### src/rtl/cdb_arbiter_pkg.sv
// Shared CDB types and the FU-count default used by the arbiter and the scoreboard.
package cdb_arbiter_pkg;

  localparam int unsigned CDB_NUM_FU  = 4;
  localparam int unsigned CDB_TAG_W   = 8;
  localparam int unsigned CDB_VALUE_W = 32;

  // Result broadcast on the common data bus; opaque to the arbiter.
  typedef struct packed {
    logic [CDB_TAG_W-1:0]   tag;
    logic [CDB_VALUE_W-1:0] value;
  } cdb_entry_t;

endpackage

### src/rtl/cdb_fifo.sv
// Per-FU circular result buffer with registered count and full-based ready.
module cdb_fifo
  import cdb_arbiter_pkg::*;
#(
  parameter int unsigned BUF_DEPTH = 2
) (
  input  logic                           clk,
  input  logic                           rst_n,
  input  logic                           flush,
  input  logic                           wr_en,
  input  cdb_entry_t                     wr_data,
  input  logic                           rd_en,
  output cdb_entry_t                     rd_data,
  output logic [$clog2(BUF_DEPTH+1)-1:0] count,
  output logic                           ready
);

  localparam int unsigned PW = (BUF_DEPTH > 1) ? $clog2(BUF_DEPTH) : 1;
  localparam int unsigned CW = $clog2(BUF_DEPTH + 1);

  cdb_entry_t    mem_q [BUF_DEPTH];
  logic [PW-1:0] wr_ptr_q, wr_ptr_d;
  logic [PW-1:0] rd_ptr_q, rd_ptr_d;
  logic [CW-1:0] count_q, count_d;
  logic          push_c, pop_c;

  function automatic logic [PW-1:0] ptr_inc(input logic [PW-1:0] p);
    return (p == PW'(BUF_DEPTH - 1)) ? '0 : p + PW'(1);
  endfunction

  assign ready   = (count_q != CW'(BUF_DEPTH));
  assign count   = count_q;
  assign rd_data = mem_q[rd_ptr_q];
  assign push_c  = wr_en && ready && !flush;
  assign pop_c   = rd_en && (count_q != '0) && !flush;

  // Pointer and occupancy next-state; flush empties the buffer.
  always_comb begin
    wr_ptr_d = wr_ptr_q;
    rd_ptr_d = rd_ptr_q;
    count_d  = count_q;
    if (flush) begin
      wr_ptr_d = '0;
      rd_ptr_d = '0;
      count_d  = '0;
    end else begin
      if (push_c) wr_ptr_d = ptr_inc(wr_ptr_q);
      if (pop_c)  rd_ptr_d = ptr_inc(rd_ptr_q);
      count_d = count_q + CW'(push_c) - CW'(pop_c);
    end
  end

  // Pointer and occupancy registers.
  always_ff @(posedge clk or negedge rst_n) begin
    if (!rst_n) begin
      wr_ptr_q <= '0;
      rd_ptr_q <= '0;
      count_q  <= '0;
    end else begin
      wr_ptr_q <= wr_ptr_d;
      rd_ptr_q <= rd_ptr_d;
      count_q  <= count_d;
    end
  end

  // Entry storage; contents are only read while count is non-zero.
  always_ff @(posedge clk) begin
    if (push_c) mem_q[wr_ptr_q] <= wr_data;
  end

endmodule

### src/rtl/cdb_arbiter.sv
// Serialises FU completions onto the CDB with round-robin arbitration.
module cdb_arbiter
  import cdb_arbiter_pkg::*;
#(
  parameter int unsigned NUM_FU    = CDB_NUM_FU,
  parameter int unsigned BUF_DEPTH = 2
) (
  input  logic                      clk,
  input  logic                      rst_n,
  input  logic                      flush,
  input  logic [NUM_FU-1:0]         fu_complete_valid,
  input  cdb_entry_t [NUM_FU-1:0]   fu_complete_data,
  output logic [NUM_FU-1:0]         fu_complete_ready,
  output logic                      cdb_valid,
  output cdb_entry_t                cdb_data,
  output logic [$clog2(NUM_FU)-1:0] cdb_grant_fu
);

  localparam int unsigned IW = $clog2(NUM_FU);
  localparam int unsigned CW = $clog2(BUF_DEPTH + 1);

  cdb_entry_t        rd_data_c [NUM_FU];
  logic [CW-1:0]     count_c   [NUM_FU];
  logic [NUM_FU-1:0] rd_en_c;
  logic              gnt_valid_c;
  logic [IW-1:0]     gnt_idx_c;
  logic [IW-1:0]     cand_c;

  logic [IW-1:0]     rr_ptr_q, rr_ptr_d;
  logic              cdb_valid_q, cdb_valid_d;
  cdb_entry_t        cdb_data_q, cdb_data_d;
  logic [IW-1:0]     cdb_grant_q, cdb_grant_d;

  for (genvar g = 0; g < int'(NUM_FU); g++) begin : g_fifo
    cdb_fifo #(.BUF_DEPTH(BUF_DEPTH)) u_fifo (
      .clk     (clk),
      .rst_n   (rst_n),
      .flush   (flush),
      .wr_en   (fu_complete_valid[g]),
      .wr_data (fu_complete_data[g]),
      .rd_en   (rd_en_c[g]),
      .rd_data (rd_data_c[g]),
      .count   (count_c[g]),
      .ready   (fu_complete_ready[g])
    );
  end

  // First non-empty buffer at or after rr_ptr, wrapping to 0.
  always_comb begin
    gnt_valid_c = 1'b0;
    gnt_idx_c   = '0;
    cand_c      = '0;
    for (int unsigned k = 0; k < NUM_FU; k++) begin
      cand_c = IW'((32'(rr_ptr_q) + k) % NUM_FU);
      if (!gnt_valid_c && (count_c[cand_c] != '0)) begin
        gnt_valid_c = 1'b1;
        gnt_idx_c   = cand_c;
      end
    end
  end

  // Dequeue strobe for the granted buffer; suppressed during flush.
  always_comb begin
    rd_en_c = '0;
    if (gnt_valid_c && !flush) rd_en_c[gnt_idx_c] = 1'b1;
  end

  // Broadcast and round-robin next-state; payload and grant hold when idle.
  always_comb begin
    rr_ptr_d    = rr_ptr_q;
    cdb_valid_d = 1'b0;
    cdb_data_d  = cdb_data_q;
    cdb_grant_d = cdb_grant_q;
    if (flush) begin
      rr_ptr_d = '0;
    end else if (gnt_valid_c) begin
      cdb_valid_d = 1'b1;
      cdb_data_d  = rd_data_c[gnt_idx_c];
      cdb_grant_d = gnt_idx_c;
      rr_ptr_d    = IW'((32'(gnt_idx_c) + 32'd1) % NUM_FU);
    end
  end

  // Output and arbitration registers.
  always_ff @(posedge clk or negedge rst_n) begin
    if (!rst_n) begin
      rr_ptr_q    <= '0;
      cdb_valid_q <= 1'b0;
      cdb_data_q  <= '0;
      cdb_grant_q <= '0;
    end else begin
      rr_ptr_q    <= rr_ptr_d;
      cdb_valid_q <= cdb_valid_d;
      cdb_data_q  <= cdb_data_d;
      cdb_grant_q <= cdb_grant_d;
    end
  end

  assign cdb_valid    = cdb_valid_q;
  assign cdb_data     = cdb_data_q;
  assign cdb_grant_fu = cdb_grant_q;

endmodule

### config.mk
export PLATFORM = ihp-sg13g2
export DESIGN_NAME = cdb_arbiter
export DESIGN_NICKNAME = d
export VERILOG_FILES = /design/src/rtl/cdb_arbiter_pkg.sv /design/src/rtl/cdb_fifo.sv /design/src/rtl/cdb_arbiter.sv
export SDC_FILE = /design/constraint.sdc
export NUM_CORES = 1
export LEC_CHECK = 0
export ABC_AREA = 1
export BUFFER_PORTS_ARGS = -buffer_cell sg13g2_buf_2
export CORE_AREA = 24 24 298 301
export DETAILED_ROUTE_END_ITERATION = 6
export DIE_AREA = 0 0 322 325
export PLACE_DENSITY = 0.68
export SLEW_MARGIN = 20
export SYNTH_ARGS = -nofsm -noshare
export SYNTH_HDL_FRONTEND = slang
export SYNTH_SLANG_ARGS = --single-unit
### constraint.sdc
create_clock -name clk -period 1.5 [get_ports clk]
set_clock_uncertainty 0.15 [all_clocks]
set_input_delay 0.075 -clock clk [delete_from_list [all_inputs] [get_ports clk]]
set_output_delay 0.075 -clock clk [all_outputs]
set_load 0.03 [all_outputs]
* Word-level counts from Yosys, hierarchy flattened
Memories as Yosys holds them, arrays and structs flattened.
Cells that the tools add are included.
** Storage, ports and cells
- Memories kept :: 4
- Flip-flop bits (word level) :: 61
- Output and inout port bits :: 47
- Logic and storage cells :: 167
- Memory bits (writable) :: 320
- Bits of input ports :: 167
** Cells by class
- Bitwise gates (word level) :: 6
- Muxes and demuxes :: 66
- Reductions and logical operators :: 43
- Order comparisons :: 7
- $add $sub $neg :: 20
- Equality and inequality tests :: 4
** Memories
- g_fifo[0].u_fifo.mem_q :: words 2, bits a word 40, read ports 1, clocked after Yosys merged registers in 0, wr ports 1, RTL line cdb_fifo.sv:21 : cdb_entry_t mem_q [BUF_DEPTH];
- g_fifo[1].u_fifo.mem_q :: words 2, bits a word 40, read ports 1, clocked after Yosys merged registers in 0, wr ports 1, RTL line cdb_fifo.sv:21
- g_fifo[2].u_fifo.mem_q :: words 2, bits a word 40, read ports 1, clocked after Yosys merged registers in 0, wr ports 1, RTL line cdb_fifo.sv:21
- g_fifo[3].u_fifo.mem_q :: words 2, bits a word 40, read ports 1, clocked after Yosys merged registers in 0, wr ports 1, RTL line cdb_fifo.sv:21
** Operators with widths (count)
- $bmux 40 s2 :: 1
- $mux 40 :: 2
- $mux 1 :: 39
- $mux 2 :: 18
- $reduce_bool 2->1 :: 17
- $logic_and 1x1->1 :: 21
- $bmux 2 s2 :: 4
- $ge 3x3->1 const B :: 5
- $not 2->3 :: 5
- $add 1x1->1 const B :: 8
- $add 2x1->2 :: 4
- $ne 2x2->1 const B :: 4
- $sub 2x1->2 :: 4
- $add 2x1->2 const B :: 2
- $add 2x2->2 const B :: 2
- $logic_not 1->1 :: 4
- $mux 4 :: 1
- $lt 2x3->1 const B :: 1
- $demux 1 s2 :: 1
- $ge 2x1->1 const B :: 1
- $reduce_and 2->1 :: 1
- $not 1->1 :: 1

* Longest topological paths before layout
Gate-level depths: netlist (run 1).
- Depth after elaboration :: 24
- Depth in mapped cells :: 18
- Gate-level depth less buffers :: 16

* By module
From an unflattened synthesis (run 1), not the netlist that was laid out.
** Unflattened totals
- Cell total of the unflattened synthesis :: 2035
- Area, all modules :: 33816.8 µm²
** Modules (own cells, without submodules)
- cdb_fifo at g_fifo[1].u_fifo ... :: cells each 379, times used 3, area an instance 6851.2 µm², sequential area each 4115.1 µm²
- cdb_fifo at g_fifo[0].u_fifo :: cells each 379, times used 1, area an instance 6849.4 µm², sequential area each 4115.1 µm²
- cdb_arbiter :: cells each 519, times used 1, area an instance 6413.9 µm², sequential area each 2204.5 µm²

* Least setup slack after synthesis (run 1)
No wires, ideal clock.
- Path type :: register to register
- From :: register rr_ptr_q[0]
- To :: register cdb_data_q (netlist bit cdb_data[2])
- Stages on the path, launching flop included :: 18
- Period minus slack after synthesis :: 1589 ps
- Path buffers :: 4
- Data required time :: 1229 ps
- Data arrival time :: 1318 ps
- Library setup time :: 121 ps
- Path slack :: -89 ps
- Cells stage by stage :: dfrbpq_1 > buf_16 > xor2_1 > nand3_1 > nand2_2 > nor2_2 > nand2b_1 > nand2_1 > nor2_2 > buf_8 > inv_4 > nor2_2 > buf_4 > buf_8 > nand2b_1 > nand3_1 > nor2_1 > a21oi_2
** On the way
- Longest elaborated chain between the ends :: 19
- Elaborated cells on any way between the ends :: 42
- Those cells by class :: add/sub (3); mux (23); bitwise (5); reduce/logical (11)
** RTL lines
- start, declared :: RTL line cdb_arbiter.sv:29 : logic [IW-1:0] rr_ptr_q, rr_ptr_d;
- start signal, assigned :: RTL line cdb_arbiter.sv:92 : rr_ptr_q <= rr_ptr_d;
- parallel branches: the longest is 19 deep, another holds $add 2x1->2
- end signal, assigned :: RTL line cdb_arbiter.sv:94 : cdb_data_q <= cdb_data_d;
- end, declared :: RTL line cdb_arbiter.sv:31 : cdb_entry_t cdb_data_q, cdb_data_d;
Parallel ways; which one is timed is not known. The select of a mux whose other input is x is not followed.
A chain may end at the register's enable or synchronous reset.

* Worst setup path in the final report (run 1)
- From :: register rr_ptr_q[0]
- To :: register cdb_data_q (netlist bit cdb_data[29])
Same word-level chain as after synthesis.

==> results of run 1 <==
-- worst min path at each step --
stage                                  startpoint                            end
detailed placement           fu_complete_data[53]  g_fifo[1].u_fifo.mem_q[0][13]
floorplan                                   rst_n                    cdb_data[0]
global route                fu_complete_data[144]  g_fifo[3].u_fifo.mem_q[1][24]
CTS                         fu_complete_data[124]   g_fifo[3].u_fifo.mem_q[1][4]
global placement            fu_complete_data[146]  g_fifo[3].u_fifo.mem_q[0][26]
finish              g_fifo[0].u_fifo.mem_q[1][35]  g_fifo[0].u_fifo.mem_q[1][35]
-- worst max-delay path, cell delays in order, from the launching register on --
cell      delay, ns
dfrbpq_2       0.24
buf_2          0.11
nand2_2        0.04
nand3_1        0.10
nand2_2        0.08
buf_1          0.09
nor2_1         0.04
nor2b_1        0.08
nand2_2        0.06
nor2_2         0.13
buf_2          0.13
nor2_2         0.05
buf_8          0.10
buf_1          0.10
nand2_1        0.06
nand3_1        0.12
nor2_1         0.08
a21oi_1        0.04
-- registers in the layout, indices dropped and copies added (netlist names) --
name and count:
g_fifo.u_fifo.rd_ptr_q 4, g_fifo.u_fifo.count 8, g_fifo.u_fifo.wr_ptr_q 4, cdb_data 40
cdb_grant_fu 2, cdb_valid 1, g_fifo.u_fifo.mem_q 320, rr_ptr_q 2
-- layer usage --
layer	GRT usage	wire length, um	up-vias
Metal1	-	-	8588
Metal2	0.2452	42650	7545
Metal3	0.1591	35710	405
Metal4	0.003127	3623	4
Metal5	0	12	-
-- area by class of cell --
| cell class | count | area [um^2] | area share |
|---|---|---|---|
| clock buffer | 58 | 2413 | 0.05302 |
| inverter | 222 | 1266 | 0.02783 |
| multi-input combinational | 1332 | 12230 | 0.2688 |
| sequential | 381 | 18670 | 0.4102 |
| tie | 320 | 2322 | 0.05103 |
| timing repair buffer | 724 | 8606 | 0.1891 |
-- cells by family (layout without fill, tap and decap cells) --
kind of cell              count (synthesis)  in the layout  share of synthesized area
DFF                                     381            381                     0.5589
muxes                                    70             70                    0.03803
and+or+nand+nor                         768            768                     0.1857
AOI/OAI and AO/OA                       492            492                     0.1363
xor gates and xnor gates                  2              2                  0.0008693
buffers and inverters                   366           1004                    0.07998
other                                     1            320                  0.0002173
-- per-stage QoR --
step	power, W	hold slack, ns
after floorplan	0.03295	0.02201
after global placement	0.03804	0.1181
after detailed placement	0.03858	0.1226
after CTS	0.04818	0.1206
after global routing	0.05094	0.1253
final	0.04865	0.1365
-- power by group through the flow --
stage               Combinational, W  Clock, W  Sequential, W
floorplan                     0.0109         0         0.0220
global placement              0.0159         0         0.0221
detailed placement            0.0163         0         0.0223
CTS                           0.0179   0.00806         0.0222
global route                  0.0200   0.00841         0.0225
finish                        0.0184   0.00803         0.0222
-- synth_stat cells --
library cell	count
nor3_1	4
nor2_1	62
nor2_2	12
o21ai_1	445
tiehi	1
nor2b_1	9
nand2_2	21
and2_1	13
a21oi_1	30
inv_1	217
nand2b_2	6
buf_8	12
nand2_1	417
buf_2	12
xor2_1	1
a21oi_2	15
xnor2_1	1
a21o_1	2
buf_16	3
inv_4	4
buf_1	110
dfrbpq_1	381
nand2b_1	130
nand4_1	4
mux2_1	70
buf_4	7
nand3_1	89
nor4_1	1
inv_8	1
-- repair_timing --
action                                  4_1_cts  5_1_grt
hold endpoints to repair                    333        0
hold buffers                                167        0
endpoints found under the setup margin       85      282
pin swaps                                    38       26
resized for setup                            55       53
setup buffers                                33       13
==> flow_summary.yaml, run 1 <==
run_status:
  outcome: "finished with violations"
  violations: "setup timing"
cells_and_area:
  final_cells: 3037
  final_common_cell: "o21ai_1"
  drive_gt1_frac: 0.1791
  syn2layout_area_growth_pct: 36.28
  fill_cells: 3796
  mostFrequentLayoutCells: "445 x o21ai_1, 391 x nand2_1, 379 x dfrbpq_1"
  layout.nets: 3205
  antenna_cells: 0
  utilization: 0.6112
  fin_area_um2: 45510
drt:
  detail_route.wl_per_cell_um: 27.00
  drt-vias-per-instance: 5.447
  dr.pass1.iters: 5
  first_iter_violations: 956
  via_count: 16542
  drc: 0
  ant_nets: 0
  wirelength_mm: 82.00
power_and_ir_drop:
  seq_power_share: 0.456
  p_leak_nw: 2159
  internal_power_w: 0.03402
  max-vdd-ir-drop_mv: 26.52
  powerDensity_nw_per_um2: 1069
  p_sw_w: 0.01462
  p_sw_frac: 0.3006
  clkPwrFrac: 0.165
  power_frac_comb: 0.379
sta:
  tightest_slew_ns: 0.3492
  slew_viol_final: 0
  setup_viol_count_final: 57
  setup_ws_ns: -0.4138
  finalCriticalPeriod_ns: 1.914
  timing.fmax_mhz: 522.5
  slew_headroom: 0.8607
  post-route-period-util: 1.276
  setup_tns_ns: -18.62
  grt_setup_unrepaired: "true"
  drv_fanout: 0
  hold_viol: 0
critical_path:
  cp_max_fo: 8
  crit_type: "reg2reg"
  cp-end-kind: "flip-flop"
  ff2ff_path_depth: 17
  worstPathArrival_ns: 1.98
  reg2reg_to: "cdb_data[29]"
  r2r_start: "rr_ptr_q[0]"
  required_ns: 1.56
  critPathCapture: "cdb_data[29]"
  start_kind: "flip-flop"
  startpoint: "rr_ptr_q[0]"
  r2r_slack_ns: -0.41
yosys:
  ys_types: 29
  synth_top_cell_by_area: "dfrbpq_1"
  synth-seq-area-share: 0.5589
  ys_ff_latch: 381
  synth_area_leaders: "dfrbpq_1 56%, o21ai_1 12%, nand2_1 9.1%"
  syn_avg_cell_area_um2: 16.05
  yosys_warnings: 1
  synth_cells: 2080
  netlist.area_leader.share: 0.5589
  synthesis.area_um2: 33390
global_route:
  antenna_found_initial: 0
  grt_pass1_wl_mm: 120.6
  grt_pass1_vias: 16853
  grt_max_degree: 9
  grt.total_usage: 0.09988
  grt.overflow.total: 0
die:
  start_util: 0.4485
  nWellTaps: 0
  num_rows: 72
  core_um2: 74460
  die-area_um2: 104700
  die_w_um: 322
  ios: 214
  die_h_um: 325
place:
  gp_congestion: 0.5428
  place_area_um2: 39530
  place_ws_ns: -0.3833
  dpl.cell_count: 2778
  io_buffers: 213
  hpwl_mm: 64.67
hold_path:
  hp-class: "reg2reg"
  min_path_cells: 2
clocking:
  cts_max_path_buffers: 3
  cts_tree: "built"
  htree_levels: 3
  clock_latency_ns: 0.34
  cts_root_buffer: "buf_8"
  numCtsBuffers: 57
  path_clk_slew_ns: 0.03
  cts.sinks: 381
run:
  cap_viol_max_count: 0
Note: power is estimated with default switching activity, not from simulation.
==> run 2: changes to the inputs <==
--- a/config.mk
+++ b/config.mk
@@ -11,6 +11,7 @@
 export DETAILED_ROUTE_END_ITERATION = 6
 export DIE_AREA = 0 0 322 325
 export PLACE_DENSITY = 0.68
+export SKIP_CTS_REPAIR_TIMING = 1
 export SLEW_MARGIN = 20
 export SYNTH_ARGS = -nofsm -noshare
 export SYNTH_HDL_FRONTEND = slang
==> run 2 against run 1 <==
Compared with the run above:
- the flow still finishes with violations (setup timing)
- setup slack gained 0.0037 ns
- critical path type unchanged
- cell count shrank 0.36%
- highest routed layer unchanged
- largest cell class unchanged
- largest power group unchanged
- sequential cell count is the same
- global-route usage shrank 0.47 points
- non-clock buffer count shrank 11
==> flow_summary.yaml, run 2 (synthesized netlist as in run 1, its figures left out) <==
run_status:
  outcome: "finished with violations"
  violations: "setup timing"
die:
  die_w_um: 322
  nWellTaps: 0
  ios: 214
  num_rows: 72
  start_util: 0.4485
  core_um2: 74460
  die-area_um2: 104700
  die_h_um: 325
critical_path:
  r2r_start: "g_fifo[3].u_fifo.count[0]"
  cp-end-kind: "flip-flop"
  worstPathArrival_ns: 1.98
  reg2reg_to: "cdb_data[31]"
  crit_type: "reg2reg"
  start_kind: "flip-flop"
  critical-path-max-stage-delay_ns: 0.19
  crit_family: "simple AND/OR/NAND/NOR gates"
  crit_chain: "nor2_2, nand2_1, buf_1, nand2_1, nand2_1, nand2_2, inv_1, a21oi_1, inv_1, nand2_2, buf_1, nor2_2, buf_1, nand2b_2, nand3_1, nor2b_1, a21oi_1"
  cpMaxStageDelayCell: "dfrbpq_1"
  ff2ff_path_depth: 17
  startpoint: "g_fifo[3].u_fifo.count[0]"
  r2r_slack_ns: -0.41
  cp_max_fo: 6
  required_ns: 1.57
  critPathBufInv: 5
cells_and_area:
  layout.nets: 3194
  fin_area_um2: 45350
  regMostFlops: "g_fifo.u_fifo.mem_q"
  fill_cells: 3812
  seq_area_um2: 18670
  syn2layout_area_growth_pct: 35.82
  final_common_cell: "o21ai_1"
  mostFrequentLayoutCells: "445 x o21ai_1, 396 x nand2_1, 380 x dfrbpq_1"
  drive_gt1_frac: 0.1748
  largest_reg_flops: 320
  antenna_cells: 0
  multi_input_area_um2: 12210
  final_cells: 3026
  utilization: 0.6091
place:
  place_area_um2: 39530
  gp_congestion: 0.5428
  place_ws_ns: -0.3833
  dpl.cell_count: 2778
  hpwl_mm: 64.67
  io_buffers: 213
clocking:
  cts.sinks: 381
  cts_root_buffer: "buf_8"
  cts_tree: "built"
  cts_max_path_buffers: 3
  path_clk_slew_ns: 0.03
  clock_latency_ns: 0.34
  numCtsBuffers: 57
  htree_levels: 3
sta:
  drv_fanout: 0
  setup_ws_ns: -0.4100
  setup_viol_count_final: 56
  grt_setup_unrepaired: "true"
  setup_tns_ns: -18.50
  slew_headroom: 0.8565
  timing.fmax_mhz: 523.5
  slew_viol_final: 0
  post-route-period-util: 1.273
  hold_viol: 0
  tightest_slew_ns: 0.3598
  finalCriticalPeriod_ns: 1.910
drt:
  drc: 0
  metal2_length_mm: 42.90
  via_count: 16562
  dr.pass1.iters: 5
  drt-vias-per-instance: 5.473
  first_iter_violations: 879
  dr_wl_metal4_mm: 3.125
  wl_metal3_mm: 35.66
  wirelength_mm: 81.70
  detail_route.wl_per_cell_um: 27.00
  ant_nets: 0
run:
  cap_viol_max_count: 0
global_route:
  grt.total_usage: 0.09521
  grt_pass1_vias: 15978
  grt.overflow.total: 0
  grt_pass1_wl_mm: 114.3
  grt_max_degree: 9
  antenna_found_initial: 0
power_and_ir_drop:
  power_frac_comb: 0.376
  p_sw_w: 0.01455
  max-vdd-ir-drop_mv: 21.54
  internal_power_w: 0.03389
  powerDensity_nw_per_um2: 1068
  p_leak_nw: 2164
  p_sw_frac: 0.3004
  seq_power_share: 0.458
  clkPwrFrac: 0.166
hold_path:
  min_path_cells: 2
  hp-class: "reg2reg"
  hp-start: "g_fifo[3].u_fifo.mem_q[1][8]"
  min_to: "g_fifo[3].u_fifo.mem_q[1][8]"
-- run 2: worst max path at each step --
stage / slack [ns] / depth (start not counted) / end
after global routing: -0.54 / 15 / cdb_data[33]
after global placement: -0.31 / 15 / cdb_data[4]
final: -0.41 / 17 / cdb_data[31]
after floorplan: -0.07 / 17 / cdb_data[22]
after detailed placement: -0.38 / 15 / cdb_data[17]
after CTS: -0.40 / 15 / cdb_data[17]
-- run 2: per-stage QoR --
stage	hold WS [ns]	power, W
6_report	0.1354	0.04845
5_1_grt	0.1253	0.05071
4_1_cts	-0.2576	0.04666
3_5_place_dp	0.1226	0.03858
3_3_place_gp	0.1181	0.03804
2_1_floorplan	0.02201	0.03295
-- run 2: cell type report --
type	count	area share
clock buffer	58	0.05321
multi-input combinational	1332	0.2693
timing repair buffer	713	0.1869
inverter	222	0.02788
tie	320	0.05121
sequential	381	0.4116
-- run 2: layer usage --
metal,up-vias,GRT usage,part of all wire
Metal1,8569,-,-
Metal2,7575,0.2318,0.53
Metal3,415,0.1556,0.44
Metal4,3,0,0.038
Metal5,-,0,0.00016
-- run 2: worst register-to-register path, stage delays in order, from the launching register on --
cell	delay (ns)
dfrbpq_1	0.19
nor2_2	0.10
nand2_1	0.11
buf_1	0.09
nand2_1	0.05
nand2_1	0.06
nand2_2	0.06
inv_1	0.04
a21oi_1	0.13
inv_1	0.07
nand2_2	0.08
buf_1	0.09
nor2_2	0.06
buf_1	0.10
nand2b_2	0.04
nand3_1	0.15
nor2b_1	0.14
a21oi_1	0.06
-- run 2: power groups by stage --
stage | Clock, W | Sequential (W) | Combinational, W
6_report | 0.00804 | 0.0222 | 0.0182
5_1_grt | 0.00841 | 0.0225 | 0.0198
4_1_cts | 0.00806 | 0.0222 | 0.0164
3_5_place_dp | 0 | 0.0223 | 0.0163
3_3_place_gp | 0 | 0.0221 | 0.0159
2_1_floorplan | 0 | 0.0220 | 0.0109
==> run 3: changes to the inputs <==
--- a/config.mk
+++ b/config.mk
@@ -7,9 +7,9 @@
 export LEC_CHECK = 0
 export ABC_AREA = 1
 export BUFFER_PORTS_ARGS = -buffer_cell sg13g2_buf_2
-export CORE_AREA = 24 24 298 301
+export CORE_AREA = 24 24 285 314
 export DETAILED_ROUTE_END_ITERATION = 6
-export DIE_AREA = 0 0 322 325
+export DIE_AREA = 0 0 309 338
 export PLACE_DENSITY = 0.68
 export SKIP_CTS_REPAIR_TIMING = 1
 export SLEW_MARGIN = 20
==> run 3 against run 2 <==
Compared with the run above:
- the flow still finishes with violations (setup timing)
- cell count up 0.46%
- combinational power up 8%
- clock power up 6.3%
- via count up 0.97%
- utilization up 0.61 points
- routed wire length up 1.2%
- first-iteration DRC count up 23%
- non-clock buffer count up 14
- largest cell class unchanged
==> flow_summary.yaml, run 3 (synthesized netlist as in run 1, its figures left out) <==
run_status:
  outcome: "finished with violations"
  violations: "setup timing"
drt:
  drc: 0
  dr_wl_metal4_mm: 3.957
  ant_nets: 0
  dr.pass1.iters: 5
  wl_metal3_mm: 34.16
  first_iter_violations: 1079
  wirelength_mm: 82.72
  drt-vias-per-instance: 5.501
  via_count: 16722
  detail_route.wl_per_cell_um: 27.21
  metal2_length_mm: 44.59
critical_path:
  required_ns: 1.50
  reg2reg_to: "cdb_data[20]"
  critical-path-max-stage-delay_ns: 0.21
  worstPathArrival_ns: 1.93
  r2r_slack_ns: -0.43
  crit_chain: "buf_8, inv_8, nand2_2, nand3_1, nand2_2, nor2_2, nand3_1, buf_1, nand2_2, nand2_2, nor2_2, buf_8, inv_8, buf_16, o21ai_1, nor2_2, a21oi_2"
  cp_common_cell: "nand2_2"
  cp-end-kind: "flip-flop"
  cp_max_fo: 8
  cpMaxStageDelayCell: "dfrbpq_2"
  start_kind: "flip-flop"
  r2r_start: "rr_ptr_q[0]"
  crit_type: "reg2reg"
  ff2ff_path_depth: 17
hold_path:
  min_to: "g_fifo[2].u_fifo.mem_q[1][38]"
  hp-class: "reg2reg"
  hp-start: "g_fifo[2].u_fifo.mem_q[1][38]"
  min_path_cells: 2
sta:
  drv_fanout: 0
  setup_ws_ns: -0.4275
  slew_viol_final: 0
  hold_viol: 0
  setup_viol_count_final: 57
  finalCriticalPeriod_ns: 1.928
  whs_ns: 0.1351
  post-route-period-util: 1.285
  timing.fmax_mhz: 518.8
  setup_tns_ns: -19.29
  slew_headroom: 0.8796
  grt_setup_unrepaired: "true"
  tightest_slew_ns: 0.3019
power_and_ir_drop:
  p_leak_nw: 2173
  max-vdd-ir-drop_mv: 148.7
  powerDensity_nw_per_um2: 1096
global_route:
  grt.total_usage: 0.09726
  grt_pass1_vias: 15856
  grt_max_degree: 9
  grt.overflow.total: 0
  antenna_found_initial: 0
  grt_pass1_wl_mm: 115.1
die:
  die_h_um: 338
  die_w_um: 309
  nWellTaps: 0
  core_um2: 74880
  num_rows: 76
  ios: 214
  start_util: 0.4460
  die-area_um2: 104400
clocking:
  clock_latency_ns: 0.28
  htree_levels: 3
  cts_max_path_buffers: 3
  cts_root_buffer: "buf_16"
  cts_tree: "built"
  cts.sinks: 381
  path_clk_slew_ns: 0.02
  numCtsBuffers: 57
cells_and_area:
  drive_gt1_frac: 0.1964
  fill_cells: 3745
  largest_reg_flops: 320
  utilization: 0.6152
  regMostFlops: "g_fifo.u_fifo.mem_q"
  fin_area_um2: 46070
  antenna_cells: 0
  syn2layout_area_growth_pct: 37.95
  final_common_cell: "o21ai_1"
  layout.nets: 3208
  mostFrequentLayoutCells: "445 x o21ai_1, 379 x dfrbpq_1, 373 x nand2_1"
place:
  place_area_um2: 39620
  hpwl_mm: 65.04
  gp_congestion: 0.5004
  io_buffers: 213
run:
  cap_viol_max_count: 0
[run 3: cell types whose count changed in the layout (fill, tap and decap cells not counted), moves of 8 or more]
| cell | change |
|---|---|
| buf_4 | -8 |
| buf_8 | +15 |
| buf_2 | +18 |
| nand2_2 | +23 |
| buf_1 | -17 |
| nand2_1 | -23 |
[run 3: critical path: cells and delay by family, from the launching register on]
| kind | cells | cell delay (ns) |
|---|---|---|
| and+or+nand+nor | 9 | 0.73 |
| buffers and inverters | 6 | 0.42 |
| AOI/OAI and AO/OA | 2 | 0.28 |
| DFF | 1 | 0.21 |
[run 3: worst max path at each step]
stage	startpoint	endpoint	cells after the start
after floorplan	rr_ptr_q[0]	cdb_data[22]	17
after global placement	rr_ptr_q[0]	cdb_data[20]	15
after detailed placement	rr_ptr_q[0]	cdb_data[19]	15
after CTS	rr_ptr_q[0]	cdb_data[24]	15
after global routing	rr_ptr_q[0]	cdb_data[24]	17
final	rr_ptr_q[0]	cdb_data[20]	17
[run 3: final cells by class]
| type | count | area (um^2) | area share |
|---|---|---|---|
| flip-flops and latches | 381 | 18670 | 0.4053 |
| inverters | 222 | 1265 | 0.02745 |
| repair buffers | 727 | 8858 | 0.1923 |
| multi-input cells | 1332 | 12340 | 0.2680 |
| tie cells | 320 | 2322 | 0.05042 |
| clock buffers | 58 | 2609 | 0.05664 |
[run 3: layer usage]
metal   vias to the layer above  global-route usage  part of all wire
Metal5                        -                   0          0.000060
Metal4                        4            0.002379             0.048
Metal1                     8594                   -                 -
Metal2                     7663              0.2495              0.54
Metal3                      461              0.1476              0.41
[run 3: stage by stage]
step	power [W]	cells	setup slack, ns
3_3_place_gp	0.03799	2783	-0.3568
2_1_floorplan	0.03295	2399	-0.06500
4_1_cts	0.04715	2841	-0.4838
5_1_grt	0.05276	3040	-0.5211
3_5_place_dp	0.03851	2783	-0.4451
6_report	0.05047	3040	-0.4275
[run 3: report_power, final]
part | switching (W) | internal (W)
Combinational | 0.0101 | 0.00955
Clock | 0.00298 | 0.00557
Sequential | 0.00185 | 0.0204
